`config.mk`:
```
export PLATFORM = ihp-sg13g2
export DESIGN_NAME = neuron_event_tx
export DESIGN_NICKNAME = d
export VERILOG_FILES = /design/src/rtl/neuron_event_tx.sv
export SDC_FILE = /design/constraint.sdc
export NUM_CORES = 1
export LEC_CHECK = 0
export CORE_AREA = 18 18 155 158
export CTS_BUF_LIST = sg13g2_buf_4 sg13g2_buf_8 sg13g2_buf_16
export CTS_CLUSTER_DIAMETER = 30
export DETAILED_ROUTE_END_ITERATION = 8
export DIE_AREA = 0 0 173 176
export DONT_BUFFER_PORTS = 1
export PLACE_DENSITY_LB_ADDON = 0.08
export SLEW_MARGIN = 20
export SYNTH_ARGS = -nofsm -noshare
export SYNTH_HDL_FRONTEND = slang
export SYNTH_SLANG_ARGS = --single-unit
```
`constraint.sdc`:
```
create_clock -name clk -period 1.4 [get_ports clk]
set_input_delay 0.28 -clock clk [delete_from_list [all_inputs] [get_ports clk]]
set_output_delay 0.28 -clock clk [all_outputs]
set_load 0.02 [all_outputs]
```
`src/rtl/neuron_event_tx.sv`:
```
// neuron_event_tx: event-byte injector for the neuron core.
// Event bytes pushed locally are queued in a small circular FIFO. Each byte is
// then presented to the neuron over a 4-phase bundled-data req/ack handshake.
// The returning ack is asynchronous, so it passes through a synchronizer.
// A stalled phase is abandoned after TIMEOUT cycles, and the abort is recorded
// in a sticky error flag.
module neuron_event_tx #(
  parameter int DEPTH       = 8,
  parameter int SYNC_STAGES = 2,
  parameter int TIMEOUT     = 255
) (
  input  logic                     clk,
  input  logic                     rst_n,
  input  logic                     ena,
  input  logic                     wr_valid,
  input  logic [7:0]               wr_data,
  output logic                     wr_ready,
  output logic [7:0]               tx_data,
  output logic                     tx_req,
  input  logic                     tx_ack,
  output logic [$clog2(DEPTH):0]   fifo_level,
  output logic                     busy,
  output logic                     timeout_err,
  input  logic                     err_clr
);

  localparam int AW = $clog2(DEPTH);
  localparam logic [AW:0] FULL_LEVEL  = (AW+1)'(DEPTH);
  localparam logic [15:0] TIMEOUT_CYC = 16'(TIMEOUT);

  typedef enum logic [1:0] {
    IDLE  = 2'd0,
    SETUP = 2'd1,
    REQ   = 2'd2,
    REL   = 2'd3
  } state_t;

  state_t                 state;
  state_t                 next_state;
  logic [SYNC_STAGES-1:0] ack_sync;
  logic                   ack_s;
  logic [7:0]             mem [DEPTH];
  logic [AW-1:0]          wr_ptr;
  logic [AW-1:0]          rd_ptr;
  logic [AW:0]            level;
  logic [15:0]            timer;
  logic [15:0]            timer_inc;
  logic                   push;
  logic                   pop;
  logic                   timeout_hit;
  logic                   timeout_fire;

  assign ack_s      = ack_sync[SYNC_STAGES-1];
  assign wr_ready   = (level != FULL_LEVEL);
  assign push       = wr_valid && wr_ready && ena;
  assign fifo_level = level;
  assign busy       = (state != IDLE) || (level != '0);

  // The timer counts the cycles spent in the current phase, including the
  // present one. This makes a phase last at most TIMEOUT enabled cycles.
  assign timer_inc   = (timer == 16'hFFFF) ? timer : timer + 16'd1;
  assign timeout_hit = (timer_inc >= TIMEOUT_CYC);

  // Ack synchronizer. It keeps sampling while disabled so the held ack stays
  // current when ena returns.
  always_ff @(posedge clk or negedge rst_n) begin
    if (!rst_n) ack_sync <= '0;
    else        ack_sync <= {ack_sync[SYNC_STAGES-2:0], tx_ack};
  end

  // FIFO storage. The contents need no reset because level gates every read.
  always_ff @(posedge clk) begin
    if (push) mem[wr_ptr] <= wr_data;
  end

  // FIFO pointers and occupancy. A simultaneous push and pop leaves level as is.
  always_ff @(posedge clk or negedge rst_n) begin
    if (!rst_n) begin
      wr_ptr <= '0;
      rd_ptr <= '0;
      level  <= '0;
    end else begin
      if (push) wr_ptr <= wr_ptr + 1'b1;
      if (pop)  rd_ptr <= rd_ptr + 1'b1;
      case ({push, pop})
        2'b10:   level <= level + 1'b1;
        2'b01:   level <= level - 1'b1;
        default: level <= level;
      endcase
    end
  end

  // Handshake sequencing. Nothing advances while ena is low. IDLE refuses to
  // start while a stale ack is still visible.
  always_comb begin
    next_state   = state;
    pop          = 1'b0;
    timeout_fire = 1'b0;
    if (ena) begin
      case (state)
        IDLE: begin
          if ((level != '0) && !ack_s) begin
            next_state = SETUP;
            pop        = 1'b1;
          end
        end
        SETUP: next_state = REQ;
        REQ: begin
          if (ack_s) begin
            next_state = REL;
          end else if (timeout_hit) begin
            next_state   = REL;
            timeout_fire = 1'b1;
          end
        end
        REL: begin
          if (!ack_s) begin
            next_state = IDLE;
          end else if (timeout_hit) begin
            next_state   = IDLE;
            timeout_fire = 1'b1;
          end
        end
        default: next_state = IDLE;
      endcase
    end
  end

  // State register. next_state already equals state while ena is low.
  always_ff @(posedge clk or negedge rst_n) begin
    if (!rst_n) state <= IDLE;
    else        state <= next_state;
  end

  // Registered request line. It holds its level while disabled, which stalls
  // the handshake instead of aborting it.
  always_ff @(posedge clk or negedge rst_n) begin
    if (!rst_n)   tx_req <= 1'b0;
    else if (ena) tx_req <= (next_state == REQ);
  end

  // Outgoing data is loaded only when a byte is popped. It stays stable for
  // the whole handshake.
  always_ff @(posedge clk or negedge rst_n) begin
    if (!rst_n)   tx_data <= 8'h00;
    else if (pop) tx_data <= mem[rd_ptr];
  end

  // Phase timer. It restarts on every state change and saturates.
  always_ff @(posedge clk or negedge rst_n) begin
    if (!rst_n) begin
      timer <= '0;
    end else if (ena) begin
      if (next_state != state)               timer <= '0;
      else if ((state == REQ) || (state == REL)) timer <= timer_inc;
    end
  end

  // Sticky timeout flag. A clear wins over a set in the same cycle.
  always_ff @(posedge clk or negedge rst_n) begin
    if (!rst_n) begin
      timeout_err <= 1'b0;
    end else if (ena) begin
      if (err_clr)           timeout_err <= 1'b0;
      else if (timeout_fire) timeout_err <= 1'b1;
    end
  end

endmodule

```
`ihp-sg13g2_excerpts/config.mk`:
```
# Excerpt of ihp-sg13g2/config.mk
# A value set with ?= is a default, which the design's own settings replace.
export DONT_USE_CELLS += \
sg13g2_lgcp_1 \
sg13g2_sighold \
sg13g2_slgcp_1 \
sg13g2_dfrbp_2
export MIN_ROUTING_LAYER    ?= Metal2
export MAX_ROUTING_LAYER    ?= Metal5
```
`ihp-sg13g2_excerpts/tech.lef`:
```
# Excerpt of ihp-sg13g2/lef/sg13g2_tech.lef
LAYER Metal2
  TYPE ROUTING ;
  DIRECTION VERTICAL ;
  PITCH 0.48 ;
  WIDTH 0.20 ;
END Metal2
LAYER Metal3
  TYPE ROUTING ;
  DIRECTION HORIZONTAL ;
  PITCH 0.42 ;
  WIDTH 0.20 ;
END Metal3
LAYER Metal4
  TYPE ROUTING ;
  DIRECTION VERTICAL ;
  PITCH 0.48 ;
  WIDTH 0.20 ;
END Metal4
LAYER Metal5
  TYPE ROUTING ;
  DIRECTION HORIZONTAL ;
  PITCH 0.42 ;
  WIDTH 0.20 ;
END Metal5
# Excerpt of ihp-sg13g2/lef/sg13g2_stdcell.lef
SITE CoreSite
  CLASS CORE ;
  SIZE 0.48 BY 3.78 ;
END CoreSite
```
`ihp-sg13g2_excerpts/setRC.tcl`:
```
# Excerpt of ihp-sg13g2/setRC.tcl
# kohm/um and pF/um, for estimates until the routed wires are extracted.
set_layer_rc -layer Metal2 -resistance 2.53519E-03 -capacitance 1.69121E-04
set_layer_rc -layer Metal3 -resistance 1.54329E-03 -capacitance 1.82832E-04
set_layer_rc -layer Metal4 -resistance 6.31424E-04 -capacitance 1.66454E-04
set_layer_rc -layer Metal5 -resistance 6.84051E-04 -capacitance 8.57431E-05
set_wire_rc -signal -resistance 2.07259E-03 -capacitance 1.73072E-04
set_wire_rc -clock -resistance 2.48603E-03 -capacitance 1.44812E-04
```
`ihp-sg13g2_excerpts/cells.lib`:
```
/* Excerpt of the cell library that the flow read, with its values unchanged. Cells: for some kinds
   of gate, the type with the most instances after synthesis (run 1). Some cells of the worst setup
   path after layout (run 1) are included. Some of that path's arcs have their delay table, with
   only the index points near the path's slews and loads. Everything else is left out. */
/* ihp-sg13g2/lib/sg13g2_stdcell_typ_1p20V_25C.lib */
library (sg13g2_stdcell_typ_1p20V_25C) {
  delay_model : table_lookup;
  capacitive_load_unit (1,pf);
  leakage_power_unit : "1pW";
  time_unit : "1ns";
  voltage_unit : "1V";
  nom_temperature : 25;
  nom_voltage : 1.2;
  operating_conditions (sg13g2_stdcell_typ_1p20V_25C) {
    process : 1;
    temperature : 25;
    voltage : 1.2;
  }
  lu_table_template (TIMING_DELAY_7x7ds1) {
    variable_1 : input_net_transition;
    variable_2 : total_output_net_capacitance;
  }
  cell (sg13g2_and2_1) {
    area : 9.072;
    cell_leakage_power : 137.61;
    pin (X) {
      direction : "output";
      function : "(A*B)";
    }
    pin (A) {
      direction : "input";
      capacitance : 0.00254256;
    }
    pin (B) {
      direction : "input";
      capacitance : 0.00253612;
    }
  }
  cell (sg13g2_buf_2) {
    area : 9.072;
    pin (X) {
      direction : "output";
      function : "A";
      timing () {
        related_pin : "A";
        timing_sense : positive_unate;
        timing_type : combinational;
        cell_rise (TIMING_DELAY_7x7ds1) {
          index_1 ("0.0966, 0.174");
          index_2 ("0.001, 0.0468");
          values ( \
            "0.0935084, 0.164723", \
            "0.117733, 0.190429" \
          );
        }
      }
    }
    pin (A) {
      direction : "input";
      capacitance : 0.00261926;
    }
  }
  cell (sg13g2_dfrbpq_1) {
    area : 48.9888;
    cell_leakage_power : 510.516;
    pin (Q) {
      direction : "output";
      function : "IQ";
      timing () {
        related_pin : "CLK";
        timing_sense : non_unate;
        timing_type : rising_edge;
        cell_fall (TIMING_DELAY_7x7ds1) {
          index_1 ("0.0186, 0.0966");
          index_2 ("0.0234, 0.039");
          values ( \
            "0.209118, 0.243731", \
            "0.246853, 0.281603" \
          );
        }
      }
    }
    pin (CLK) {
      direction : "input";
      capacitance : 0.00276968;
    }
    pin (D) {
      direction : "input";
      capacitance : 0.00141962;
    }
    pin (RESET_B) {
      direction : "input";
      capacitance : 0.00508666;
    }
    ff (IQ,IQN) {
      clear : "RESET_B'";
      clocked_on : "CLK";
      next_state : "D";
    }
  }
  cell (sg13g2_inv_1) {
    area : 5.4432;
    cell_leakage_power : 63.0032;
    pin (Y) {
      direction : "output";
      function : "!(A)";
    }
    pin (A) {
      direction : "input";
      capacitance : 0.00286745;
    }
  }
  cell (sg13g2_mux2_1) {
    area : 18.144;
    cell_leakage_power : 246.339;
    pin (X) {
      direction : "output";
      function : "(!S*A0)+(S*A1)";
    }
    pin (A0) {
      direction : "input";
      capacitance : 0.00278055;
    }
    pin (A1) {
      direction : "input";
      capacitance : 0.00288461;
    }
    pin (S) {
      direction : "input";
      capacitance : 0.00505031;
    }
  }
  cell (sg13g2_nand2_1) {
    area : 7.2576;
    cell_leakage_power : 81.2456;
    pin (Y) {
      direction : "output";
      function : "!(A*B)";
    }
    pin (A) {
      direction : "input";
      capacitance : 0.00288593;
    }
    pin (B) {
      direction : "input";
      capacitance : 0.00297812;
    }
  }
  cell (sg13g2_nand2_2) {
    area : 10.8864;
    pin (Y) {
      direction : "output";
      function : "!(A*B)";
      timing () {
        related_pin : "A";
        timing_sense : negative_unate;
        timing_type : combinational;
        cell_fall (TIMING_DELAY_7x7ds1) {
          index_1 ("0.0186, 0.0966");
          index_2 ("0.001, 0.0468");
          values ( \
            "0.027759, 0.128487", \
            "0.0486642, 0.169885" \
          );
        }
      }
    }
    pin (A) {
      direction : "input";
      capacitance : 0.00559162;
    }
    pin (B) {
      direction : "input";
      capacitance : 0.00571313;
    }
  }
  cell (sg13g2_nor4_2) {
    area : 21.7728;
    pin (Y) {
      direction : "output";
      function : "!(A+B+C+D)";
      timing () {
        related_pin : "D";
        timing_sense : negative_unate;
        timing_type : combinational;
        cell_rise (TIMING_DELAY_7x7ds1) {
          index_1 ("0.0966, 0.174");
          index_2 ("0.001, 0.0468, 0.078");
          values ( \
            "0.0865372, 0.365531, 0.550956", \
            "0.10441, 0.392836, 0.578081" \
          );
        }
      }
    }
    pin (A) {
      direction : "input";
      capacitance : 0.00575888;
    }
    pin (B) {
      direction : "input";
      capacitance : 0.00571716;
    }
    pin (C) {
      direction : "input";
      capacitance : 0.00567206;
    }
    pin (D) {
      direction : "input";
      capacitance : 0.00553397;
    }
  }
}
```
# [Cells and area after synthesis (run 1), for the excerpt's cell types]
[synth_cell_usage] lib_cell="dfrbpq_1" n=104 area_um2=5094.8
[synth_cell_usage] lib_cell="mux2_1" n=64 area_um2=1161.2
[synth_cell_usage] lib_cell="and2_1" n=20 area_um2=181.4
[synth_cell_usage] lib_cell="nand2_1" n=18 area_um2=130.6
[synth_cell_usage] lib_cell="inv_1" n=18 area_um2=98.0
[synth_cell_usage] lib_cell="buf_2" n=7 area_um2=63.5
[synth_cell_usage] lib_cell="nor4_2" n=2 area_um2=43.5
[synth_cell_usage] lib_cell="nand2_2" n=1 area_um2=10.9
[synth_cell_usage] lib_cell="types not in the excerpt (30)" n=169 area_um2=2431.2
[synth_cell_usage] lib_cell="total" n=403 area_um2=9215.2

# [Slew, load and delay along the final worst setup path (run 1)]
# Loads are pin plus wire capacitance. Wire resistance can move a delay away from a plain table lookup.
[layout_path_start] kind="reg2out" launch_clk_at_ns=0.4626
[layout_path_arcs] lib_cell="dfrbpq_1" pins="CLK -> Q" edge_in_out="rise -> fall" wire_delay_in_ns=0.0000 input_transition_ns=0.0380 load_cap_pF=0.0372 arc_delay_ns=0.2489 out_arrival_ns=0.7114
[layout_path_arcs] lib_cell="nor4_2" pins="D -> Y" edge_in_out="fall -> rise" wire_delay_in_ns=0.0005 input_transition_ns=0.1192 load_cap_pF=0.0090 arc_delay_ns=0.1411 out_arrival_ns=0.8530
[layout_path_arcs] lib_cell="buf_2" pins="A -> X" edge_in_out="rise -> rise" wire_delay_in_ns=0.0000 input_transition_ns=0.1430 load_cap_pF=0.0148 arc_delay_ns=0.1297 out_arrival_ns=0.9828
[layout_path_arcs] lib_cell="nand2_2" pins="A -> Y" edge_in_out="rise -> fall" wire_delay_in_ns=0.0001 input_transition_ns=0.0448 load_cap_pF=0.0247 arc_delay_ns=0.0902 out_arrival_ns=1.0731
[layout_path_end] arrival_ns=1.0736 required_time_ns=1.1200 path_slack_ns=0.0464

==> impl_metrics.json, run 1 <==
{
  "grt_setup_unrepaired": "yes",
  "yosysUniqueCellTypes": 38,
  "crit_path_start_kind": "flip-flop",
  "grt-ovfl-total": 0,
  "synth_common_cells": "104 x dfrbpq_1, 64 x mux2_1, 20 x and2_1",
  "swShare_pct": 21.2,
  "io_pins": 30,
  "p_int_mw": 8.74,
  "p_switching_mw": 2.35,
  "initial_core_util_pct": 49.7,
  "ys_top_cells_by_area": "dfrbpq_1 55%, mux2_1 13%, mux4_1 6.6%",
  "wl_metal4_um": 152,
  "grt_pass1_wl_um": 22400,
  "r2r_start": "fifo_level[1]$_DFFE_PN0P_",
  "cts_buffers": 17,
  "hold_class": "input pin to flip-flop",
  "ys.flop_type": "dfrbpq_1",
  "drc": 0,
  "clkSinkCount": 104,
  "hpwl_um": 9580,
  "seq_area_frac_synth_pct": 55.3,
  "vias": 3128,
  "routed_wl_um": 14300,
  "arrival_ns": 1.07,
  "metal3_length_um": 6450,
  "wl_metal2_um": 7720,
  "synth_top_area_cell": "dfrbpq_1",
  "antenna_cells": 0,
  "worstPathRequired_ns": 1.12,
  "fin_crit_sh_pct": 96.7,
  "clock-skew-final_ns": 0.00422,
  "pwr-share-clk_pct": 23.7,
  "grt_pass1_vias": 3270,
  "dp_cells": 452,
  "cts-root-buf": "buf_4",
  "cp-end-kind": "output port",
  "leakage_nw": 584,
  "critPathMaxFanout": 7,
  "layout.nets": 507,
  "drv_fanout": 1,
  "gp_congestion": 0.467,
  "ir_drop_mv": 10.6,
  "drv_slew": 0,
  "numPortBuffers": 0,
  "cts_tree": "done",
  "tap-cell-count": 0,
  "power_density_mw_per_mm2": 1070,
  "antenna_found_initial": 0,
  "yosysWarnings": 1,
  "clk_pin_slew_ns": 0.04,
  "clkLatencyLatePin_ns": 0.46,
  "critPathKind": "flip-flop to output port",
  "highest_layer": "Metal4",
  "initialDrtViolationCount": 158,
  "drv_cap": 0,
  "die_x_um": 173,
  "wl_per_cell_um": 28.7,
  "synth_most_common_cell": "dfrbpq_1",
  "fin_crit_ns": 1.35,
  "postRouteAntennaNets": 0,
  "pwr-share-comb_pct": 20.8,
  "worst_slew_pin_slew_ns": 0.334,
  "drt_first_pass_iters": 4,
  "total_power_mw": 11.1,
  "ys_seq_elements": 104,
  "fmax_ghz": 0.739,
  "status": "finished with violations",
  "clockBufferDepth": 2,
  "fin_cells": 499,
  "grt_max_degree": 41,
  "area_growth_syn_to_layout_pct": 12.8,
  "synth_area_mm2": 0.00922,
  "setup_viol": 0,
  "fp.dieArea_mm2": 0.0304,
  "track_usage_pct": 6.55,
  "nFillCells": 931,
  "drive_gt1_share_pct": 8.62,
  "netlist_instances": 403,
  "rows": 36,
  "synth.avg_cell_area_um2": 22.9,
  "violations": "fanout limit",
  "vias_per_cell": 6.27,
  "max-slew-margin-rel_pct": 86.7,
  "cp-startpoint": "fifo_level[3]$_DFFE_PN0P_",
  "cts_htree_levels": 4,
  "hold_viol": 0,
  "power_frac_seq_pct": 55.5,
  "min_from": "ena",
  "coreArea_mm2": 0.0186,
  "yosysTopAreaCellShare_pct": 55.3,
  "dieHeight_um": 176
}
## placed cells by master (no fill, tap or decap), types with 2 or more instances in the layout
master         instances
mux2_1                64
a22oi_1                3
mux4_1                16
o21ai_1               14
nor4_2                 2
and4_1                 3
nand2b_1               2
nor3_1                 6
buf_1                 22
nand3_1                7
nor4_1                 7
nand4_1               14
nor2_1                10
dfrbpq_1             104
buf_2                 13
xor2_1                 2
a221oi_1               9
a21o_1                 3
nand2_2                3
or4_1                  2
a21oi_1               15
buf_16                16
inv_1                 26
buf_4                  3
dlygate4sd3_1         13
tiehi                 64
or2_1                  2
nor3_2                 2
nand2_1               16
nand3b_1               2
xnor2_1                7
and2_1                20
## stage by stage
stage | util [%] | hold WS [ns] | TNS, ns | worst slack [ns] | area, um2
finish | 56.0 | 0.0114 | 0 | 0.0464 | 10400
global route | 56.0 | -0.000288 | -0.0425 | -0.0425 | 10400
CTS | 55.6 | 0.00304 | 0 | 0.00635 | 10300
detailed placement | 50.2 | 0.185 | 0 | 0.110 | 9310
global placement | 50.2 | 0.192 | 0 | 0.114 | 9310
floorplan | - | 0.184 | 0 | 0.228 | 9670
## worst max-delay path, cell delays in order (launching register included)
cell      delay (ns)
dfrbpq_1        0.25
nor4_2          0.14
buf_2           0.13
nand2_2         0.09
## layer usage
metal,track usage (%),up-vias
Metal1,-,1668
Metal2,16.6,1427
Metal3,10.4,33
Metal4,0,0
Metal5,0,-
## cell families (layout without fill, tap and decap cells)
group	count (synthesis)	count (layout)	share of synthesized area [%]
AO/OA/AOI/OAI	45	45	5.20
XOR/XNOR	9	9	1.42
buffers and inverters	61	94	7.74
flip-flops	104	104	55.3
multiplexers	80	80	19.2
other	1	64	0.0788
AND/OR/NAND/NOR	103	103	11.1
## timing repair
item,CTS,global route
hold endpoints to repair,112,0
setup buffers,0,3
endpoints found under the setup margin,1,5
gates resized for setup,2,1
hold buffers,13,0
pin swaps,0,2
## area by class of cell
| class | instances | area, um2 | area share (%) |
|---|---|---|---|
| multi-input cells | 237 | 3410 | 32.8 |
| clock buffers | 17 | 740 | 7.12 |
| flip-flops and latches | 104 | 5090 | 49.0 |
| clock inverters | 8 | 43.5 | 0.419 |
| inverters | 18 | 98.0 | 0.943 |
| repair buffers | 51 | 543 | 5.22 |
| tie cells | 64 | 464 | 4.47 |
## power by group through the flow
stage / registers, mW / clock network, mW / logic (mW)
after CTS: 6.19 / 2.68 / 2.29
after global routing: 6.29 / 2.78 / 2.52
after global placement: 6.22 / 0 / 2.19
final: 6.16 / 2.63 / 2.31
after floorplan: 6.02 / 0 / 2.16
after detailed placement: 6.23 / 0 / 2.22
## flip-flops by register name (all words and copies together) (netlist names)
name         count
ack_sync         2
fifo_level       4
mem             64
rd_ptr           3
state            2
timeout_err      1
timer           16
tx_data          8
tx_req           1
wr_ptr           3
## final timing paths
path | to | slack [ns] | cells after the start
max | busy | 0.05 | 3
min | wr_ptr[0]$_DFFE_PN0P_ | 0.01 | 3
max reg2reg | mem[4][6]$_DFFE_PP_ | 0.18 | 5
min reg2reg | ack_sync[1]$_DFF_PN0_ | 0.20 | 0
max in group asynchronous | timer[10]$_DFFE_PN0P_ | 0.28 | 4
min in group asynchronous | timer[6]$_DFFE_PN0P_ | 0.57 | 2
Note: power is estimated with default switching activity, not from simulation.
==> run 2, diff against run 1 <==
--- a/config.mk
+++ b/config.mk
@@ -5,6 +5,7 @@
 export SDC_FILE = /design/constraint.sdc
 export NUM_CORES = 1
 export LEC_CHECK = 0
+export CAP_MARGIN = 20
 export CORE_AREA = 18 18 155 158
 export CTS_BUF_LIST = sg13g2_buf_4 sg13g2_buf_8 sg13g2_buf_16
 export CTS_CLUSTER_DIAMETER = 30
==> constraint.sdc (replaced) <==
create_clock -name clk -period 1.1 [get_ports clk]
set_input_delay 0.22 -clock clk [delete_from_list [all_inputs] [get_ports clk]]
set_output_delay 0.22 -clock clk [all_outputs]
set_load 0.02 [all_outputs]
==> run 2 against run 1 <==
Net effect:
- critical endpoint unchanged
- the flow finishes with violations (fanout limit, setup timing)
- hold slack improved by 0.0031 ns
- critical path type unchanged
- wire length is 3.2% higher
- sequential share of layout area down 2.9 points
==> impl_metrics.json, run 2 (same netlist as run 1, synthesis figures left out) <==
{
  "antenna_cells": 0,
  "power_density_mw_per_mm2": 1310,
  "worstPathRequired_ns": 0.88,
  "crit_buf_inv": 3,
  "drive_gt1_share_pct": 15.0,
  "coreArea_mm2": 0.0186,
  "place_ws_ns": -0.0163,
  "cts_tree": "done",
  "largest_reg_flops": 64,
  "setup_viol": 65,
  "dp_cells": 473,
  "multi_input_area_mm2": 0.00349,
  "fin_crit_sh_pct": 126,
  "cp-end-kind": "output port",
  "total_power_mw": 14.5,
  "ir_drop_mv": 13.1,
  "vias": 3238,
  "finalSetupTns_ns": -5.39,
  "cts_htree_levels": 4,
  "vias_per_cell": 6.09,
  "hold_ws_ns": 0.0145,
  "cts_buffers": 17,
  "crit_path_start_kind": "flip-flop",
  "hpwl_um": 9720,
  "layout.nets": 540,
  "critPathKind": "flip-flop to output port",
  "final_common_cell": "dfrbpq_1",
  "clk_pin_slew_ns": 0.04,
  "grt-ovfl-total": 0,
  "routed_wl_um": 14800,
  "fmax_ghz": 0.721,
  "cts-root-buf": "buf_4",
  "fp.dieArea_mm2": 0.0304,
  "grt_pass1_vias": 3429,
  "max_stage_delay_ns": 0.19,
  "dieHeight_um": 176,
  "area_growth_syn_to_layout_pct": 20.0,
  "worstPathCellList": "nor4_2 > buf_2 > buf_2 > nand2_2 > buf_8",
  "fin_cells": 532,
  "io_pins": 30,
  "initialDrtViolationCount": 151,
  "antenna_found_initial": 0,
  "rows": 36,
  "numPortBuffers": 0,
  "clkLatencyLatePin_ns": 0.46,
  "drv_slew": 0,
  "cp_common_cell": "buf_2",
  "seqCellArea_mm2": 0.00510,
  "clockBufferDepth": 2,
  "postRouteAntennaNets": 0,
  "leakage_nw": 554,
  "reg_top3": "mem x64, timer x16, tx_data x8",
  "gp_congestion": 0.457,
  "final_cell_mix": "100 x dfrbpq_1, 64 x mux2_1, 64 x tiehi, 36 x buf_1, 26 x inv_1",
  "violations": "fanout limit, setup timing",
  "max-slew-margin-rel_pct": 86.8,
  "cp_slowest_cell": "dfrbpq_2",
  "clkSinkCount": 104,
  "timing.final.ws_setup_ns": -0.288,
  "wl_per_cell_um": 27.8,
  "drv_fanout": 1,
  "fin_crit_ns": 1.39,
  "arrival_ns": 1.17,
  "track_usage_pct": 6.61,
  "status": "finished with violations",
  "grt_setup_unrepaired": "yes",
  "tap-cell-count": 0,
  "critPathMaxFanout": 2,
  "critical-path-top-delay-family": "buffers and inverters",
  "drt_first_pass_iters": 4,
  "grt_max_degree": 41,
  "regMostFlops": "mem",
  "die_x_um": 173,
  "clock-skew-final_ns": 0.00485,
  "initial_core_util_pct": 49.7,
  "drc": 0,
  "nFillCells": 916,
  "drv_cap": 0,
  "hold_class": "input pin to flip-flop",
  "hold_viol": 0,
  "grt_pass1_wl_um": 22700,
  "worst_slew_pin_slew_ns": 0.331
}
==> run 2: cell types whose count changed in the layout (fill, tap and decap cells not counted), sizes merged <==
cell	delta
dlygate4sd3	+1
buf	+32
==> run 2: what timing repair did <==
action | CTS | global route
pin swaps | 9 | 9
gates cloned | 0 | 0
endpoints found under the hold margin | 114 | 0
endpoints found under the setup margin | 6 | 92
gates resized for setup | 16 | 28
hold buffers | 14 | 0
setup buffers | 6 | 7
==> run 2: final timing paths <==
check	start	endpoint	slack [ns]	cells after the start
max in group asynchronous	rst_n	timer[8]$_DFFE_PN0P_	0.10	4
min in group asynchronous	rst_n	tx_data[0]$_DFFE_PN0P_	0.52	2
worst max-delay path	fifo_level[1]$_DFFE_PN0P_	busy	-0.29	5
worst min register to register	ack_sync[0]$_DFF_PN0_	ack_sync[1]$_DFF_PN0_	0.20	0
worst min-delay path	ena	state[0]$_DFF_PN0_	0.01	3
worst max register to register	fifo_level[0]$_DFFE_PN0P_	mem[5][0]$_DFFE_PP_	-0.14	9
==> run 2: cell type report <==
type / count / area share [%]
Inverter: 18 / 0.886
Multi-Input combinational cell: 237 / 31.5
Timing Repair Buffer: 84 / 10.1
Sequential cell: 104 / 46.2
Clock buffer: 17 / 6.70
Clock inverter: 8 / 0.394
Tie cell: 64 / 4.20
==> run 2: per-stage QoR <==
stage	area, um2	util, %
6_report	11100	59.6
5_1_grt	11100	59.6
4_1_cts	10800	58.0
3_5_place_dp	9610	51.8
3_3_place_gp	9610	51.8
2_1_floorplan	9680	-
==> run 2: metal layers <==
layer   up-vias  wire length [um]  track usage [%]
Metal5        -                 0                0
Metal4        0               292                0
Metal3       40              6480             10.6
Metal2     1472              7990             16.6
Metal1     1726                 -                -
==> run 2: report_power, final <==
part / switching [mW] / internal, mW / total (mW)
Sequential: 0.667 / 7.16 / 7.83
Clock: 1.09 / 2.24 / 3.34
Combinational: 1.32 / 2.03 / 3.35
Total: 3.08 / 11.4 / 14.5
==> run 2: worst reg2reg max path: stages (launching register included) <==
cell and delay (ns):
dfrbpq_2 0.19, buf_2 0.08, buf_8 0.07, nor3_2 0.04, buf_2 0.09, buf_8 0.08
a21oi_2 0.10, nand4_1 0.18, buf_8 0.15, mux2_1 0.14
==> run 3, diff against run 2 <==
--- a/config.mk
+++ b/config.mk
@@ -6,11 +6,11 @@
 export NUM_CORES = 1
 export LEC_CHECK = 0
 export CAP_MARGIN = 20
-export CORE_AREA = 18 18 155 158
+export CORE_AREA = 18 18 182 185
 export CTS_BUF_LIST = sg13g2_buf_4 sg13g2_buf_8 sg13g2_buf_16
 export CTS_CLUSTER_DIAMETER = 30
 export DETAILED_ROUTE_END_ITERATION = 8
-export DIE_AREA = 0 0 173 176
+export DIE_AREA = 0 0 200 203
 export DONT_BUFFER_PORTS = 1
 export PLACE_DENSITY_LB_ADDON = 0.08
 export SLEW_MARGIN = 20
==> run 3 against run 2 <==
Net effect:
- the flow still finishes with violations (fanout limit, setup timing)
- clock skew decreased by 0.00099 ns
- die area increased by 33%
- count of clock-buffer cells in the layout is the same
- fmax increased by 14%
- first-iteration DRC count up 4.0%
==> impl_metrics.json, run 3 (same netlist as run 1, synthesis figures left out) <==
{
  "timing.rr.end": "mem[5][0]$_DFFE_PP_",
  "fmax_ghz": 0.824,
  "hold_class": "input pin to asynchronous set/reset pin",
  "vias_per_cell": 6.23,
  "routed_wl_um": 15600,
  "max-slew-margin-rel_pct": 89.4,
  "initialDrtViolationCount": 157,
  "grt-ovfl-total": 0,
  "numPortBuffers": 0,
  "arrival_ns": 0.99,
  "pwr-share-clk_pct": 23.2,
  "tap-cell-count": 0,
  "critPathMaxFanout": 2,
  "grt_pass1_wl_um": 24100,
  "setup_viol": 46,
  "ir_drop_mv": 10.1,
  "cts-root-buf": "buf_8",
  "antenna_found_initial": 0,
  "status": "finished with violations",
  "worst_slew_pin_slew_ns": 0.265,
  "postRouteAntennaNets": 0,
  "clkSinkCount": 104,
  "final_cell_mix": "99 x dfrbpq_1, 64 x mux2_1, 64 x tiehi, 38 x buf_1, 26 x inv_1",
  "place_ws_ns": -0.0195,
  "vias": 3194,
  "hpwl_um": 10700,
  "gp_congestion": 0.450,
  "clkLatencyLatePin_ns": 0.30,
  "hold_ws_ns": 0.0186,
  "timing.final.ws_setup_ns": -0.114,
  "cp_common_cell": "buf_1",
  "critical_path.endpoint": "busy",
  "drive_gt1_share_pct": 12.3,
  "power_frac_seq_pct": 54.8,
  "reg2reg_depth": 6,
  "p_int_mw": 11.2,
  "power_density_mw_per_mm2": 1340,
  "reg_top3": "mem x64, timer x16, tx_data x8",
  "swShare_pct": 21.3,
  "dieHeight_um": 203,
  "fp.dieArea_mm2": 0.0406,
  "drv_slew": 0,
  "regMostFlops": "mem",
  "grt_setup_unrepaired": "yes",
  "fin_crit_ns": 1.21,
  "fin_crit_sh_pct": 110,
  "layout.nets": 521,
  "pwr-share-comb_pct": 22.0,
  "cp-end-kind": "output port",
  "io_pins": 30,
  "die_x_um": 200,
  "grt_max_degree": 41,
  "violations": "fanout limit, setup timing",
  "clock-skew-final_ns": 0.00386,
  "rows": 43,
  "cts_tree": "done",
  "hold_viol": 0,
  "antenna_cells": 0,
  "drc": 0,
  "drv_cap": 0,
  "wl_per_cell_um": 30.4,
  "area_growth_syn_to_layout_pct": 15.6,
  "cts_buffers": 17,
  "max_stage_delay_ns": 0.19,
  "drv_fanout": 1,
  "worstPathRequired_ns": 0.88,
  "reg2reg_slack_ns": -0.05,
  "cts_htree_levels": 4,
  "drt_first_pass_iters": 4,
  "coreArea_mm2": 0.0266,
  "clk_pin_slew_ns": 0.03,
  "initial_core_util_pct": 34.6,
  "track_usage_pct": 5.39,
  "r2r_start": "fifo_level[3]$_DFFE_PN0P_",
  "clockBufferDepth": 2,
  "leakage_nw": 1060,
  "crit_path_start_kind": "flip-flop",
  "worstPathCellList": "nor4_2 > buf_1 > buf_1 > nand2_2 > buf_8",
  "critPathKind": "flip-flop to output port",
  "cp_slowest_cell": "dfrbpq_2",
  "p_switching_mw": 3.05,
  "cp-startpoint": "fifo_level[3]$_DFFE_PN0P_",
  "largest_reg_flops": 64,
  "final_common_cell": "dfrbpq_1",
  "grt_pass1_vias": 3432
}
[run 3: area by class of cell]
class                   count  area (um2)
clock buffers              17         749
clock inverters             8        43.5
fillers                  1607       15900
inverters                  18        98.0
multi-input cells         237        3450
flip-flops and latches    104        5100
tie cells                  64         464
repair buffers             65         742
[run 3: worst max-delay path, delay by kind of cell, from the launching register on]
| kind | cells | cell delay (ns) |
|---|---|---|
| buf+inv | 3 | 0.26 |
| simple gates | 2 | 0.23 |
| flops | 1 | 0.19 |
[run 3: power by group through the flow]
stage | combinational [mW] | sequential (mW) | clock, mW
floorplan | 2.75 | 7.67 | 0
global placement | 3.01 | 7.91 | 0
detailed placement | 3.03 | 7.91 | 0
CTS | 3.14 | 7.85 | 3.41
global route | 3.46 | 7.98 | 3.55
finish | 3.14 | 7.83 | 3.32
[run 3: worst min path at each step]
stage / to / slack [ns] / startpoint
after global routing: tx_data[2]$_DFFE_PN0P_ / 0.008 / rst_n
after detailed placement: ack_sync[1]$_DFF_PN0_ / 0.18 / ack_sync[0]$_DFF_PN0_
after global placement: ack_sync[1]$_DFF_PN0_ / 0.19 / ack_sync[0]$_DFF_PN0_
after CTS: tx_data[2]$_DFFE_PN0P_ / 0.01 / rst_n
after floorplan: ack_sync[1]$_DFF_PN0_ / 0.18 / ack_sync[0]$_DFF_PN0_
final: tx_data[2]$_DFFE_PN0P_ / 0.02 / rst_n
[run 3: timing repair]
action                                  in CTS  in global routing
resized for setup                           12                 12
hold buffers                                 3                  0
endpoints found under the setup margin      31                 94
setup buffers                                6                  4
pin swaps                                    8                  7
hold endpoints to repair                     2                  0
[run 3: per-layer routing]
| layer | vias up | wire [um] | GRT usage (%) |
|---|---|---|---|
| Metal3 | 34 | 7180 | 9.12 |
| Metal4 | 0 | 160 | 0 |
| Metal5 | - | 0 | 0 |
| Metal2 | 1469 | 8240 | 12.7 |
| Metal1 | 1691 | - | - |
[run 3: through the flow]
stage                     std cells  utilization (%)  TNS, ns  area, um2  total power [mW]
after global placement          476             36.1   -0.116       9620              10.9
final                           513             40.1    -1.32      10700              14.3
after global routing            513             40.1    -7.05      10700              15.0
after floorplan                 466                -   -0.228       9680              10.4
after detailed placement        476             36.1   -0.138       9620              10.9
after CTS                       510             39.7    -1.93      10600              14.4
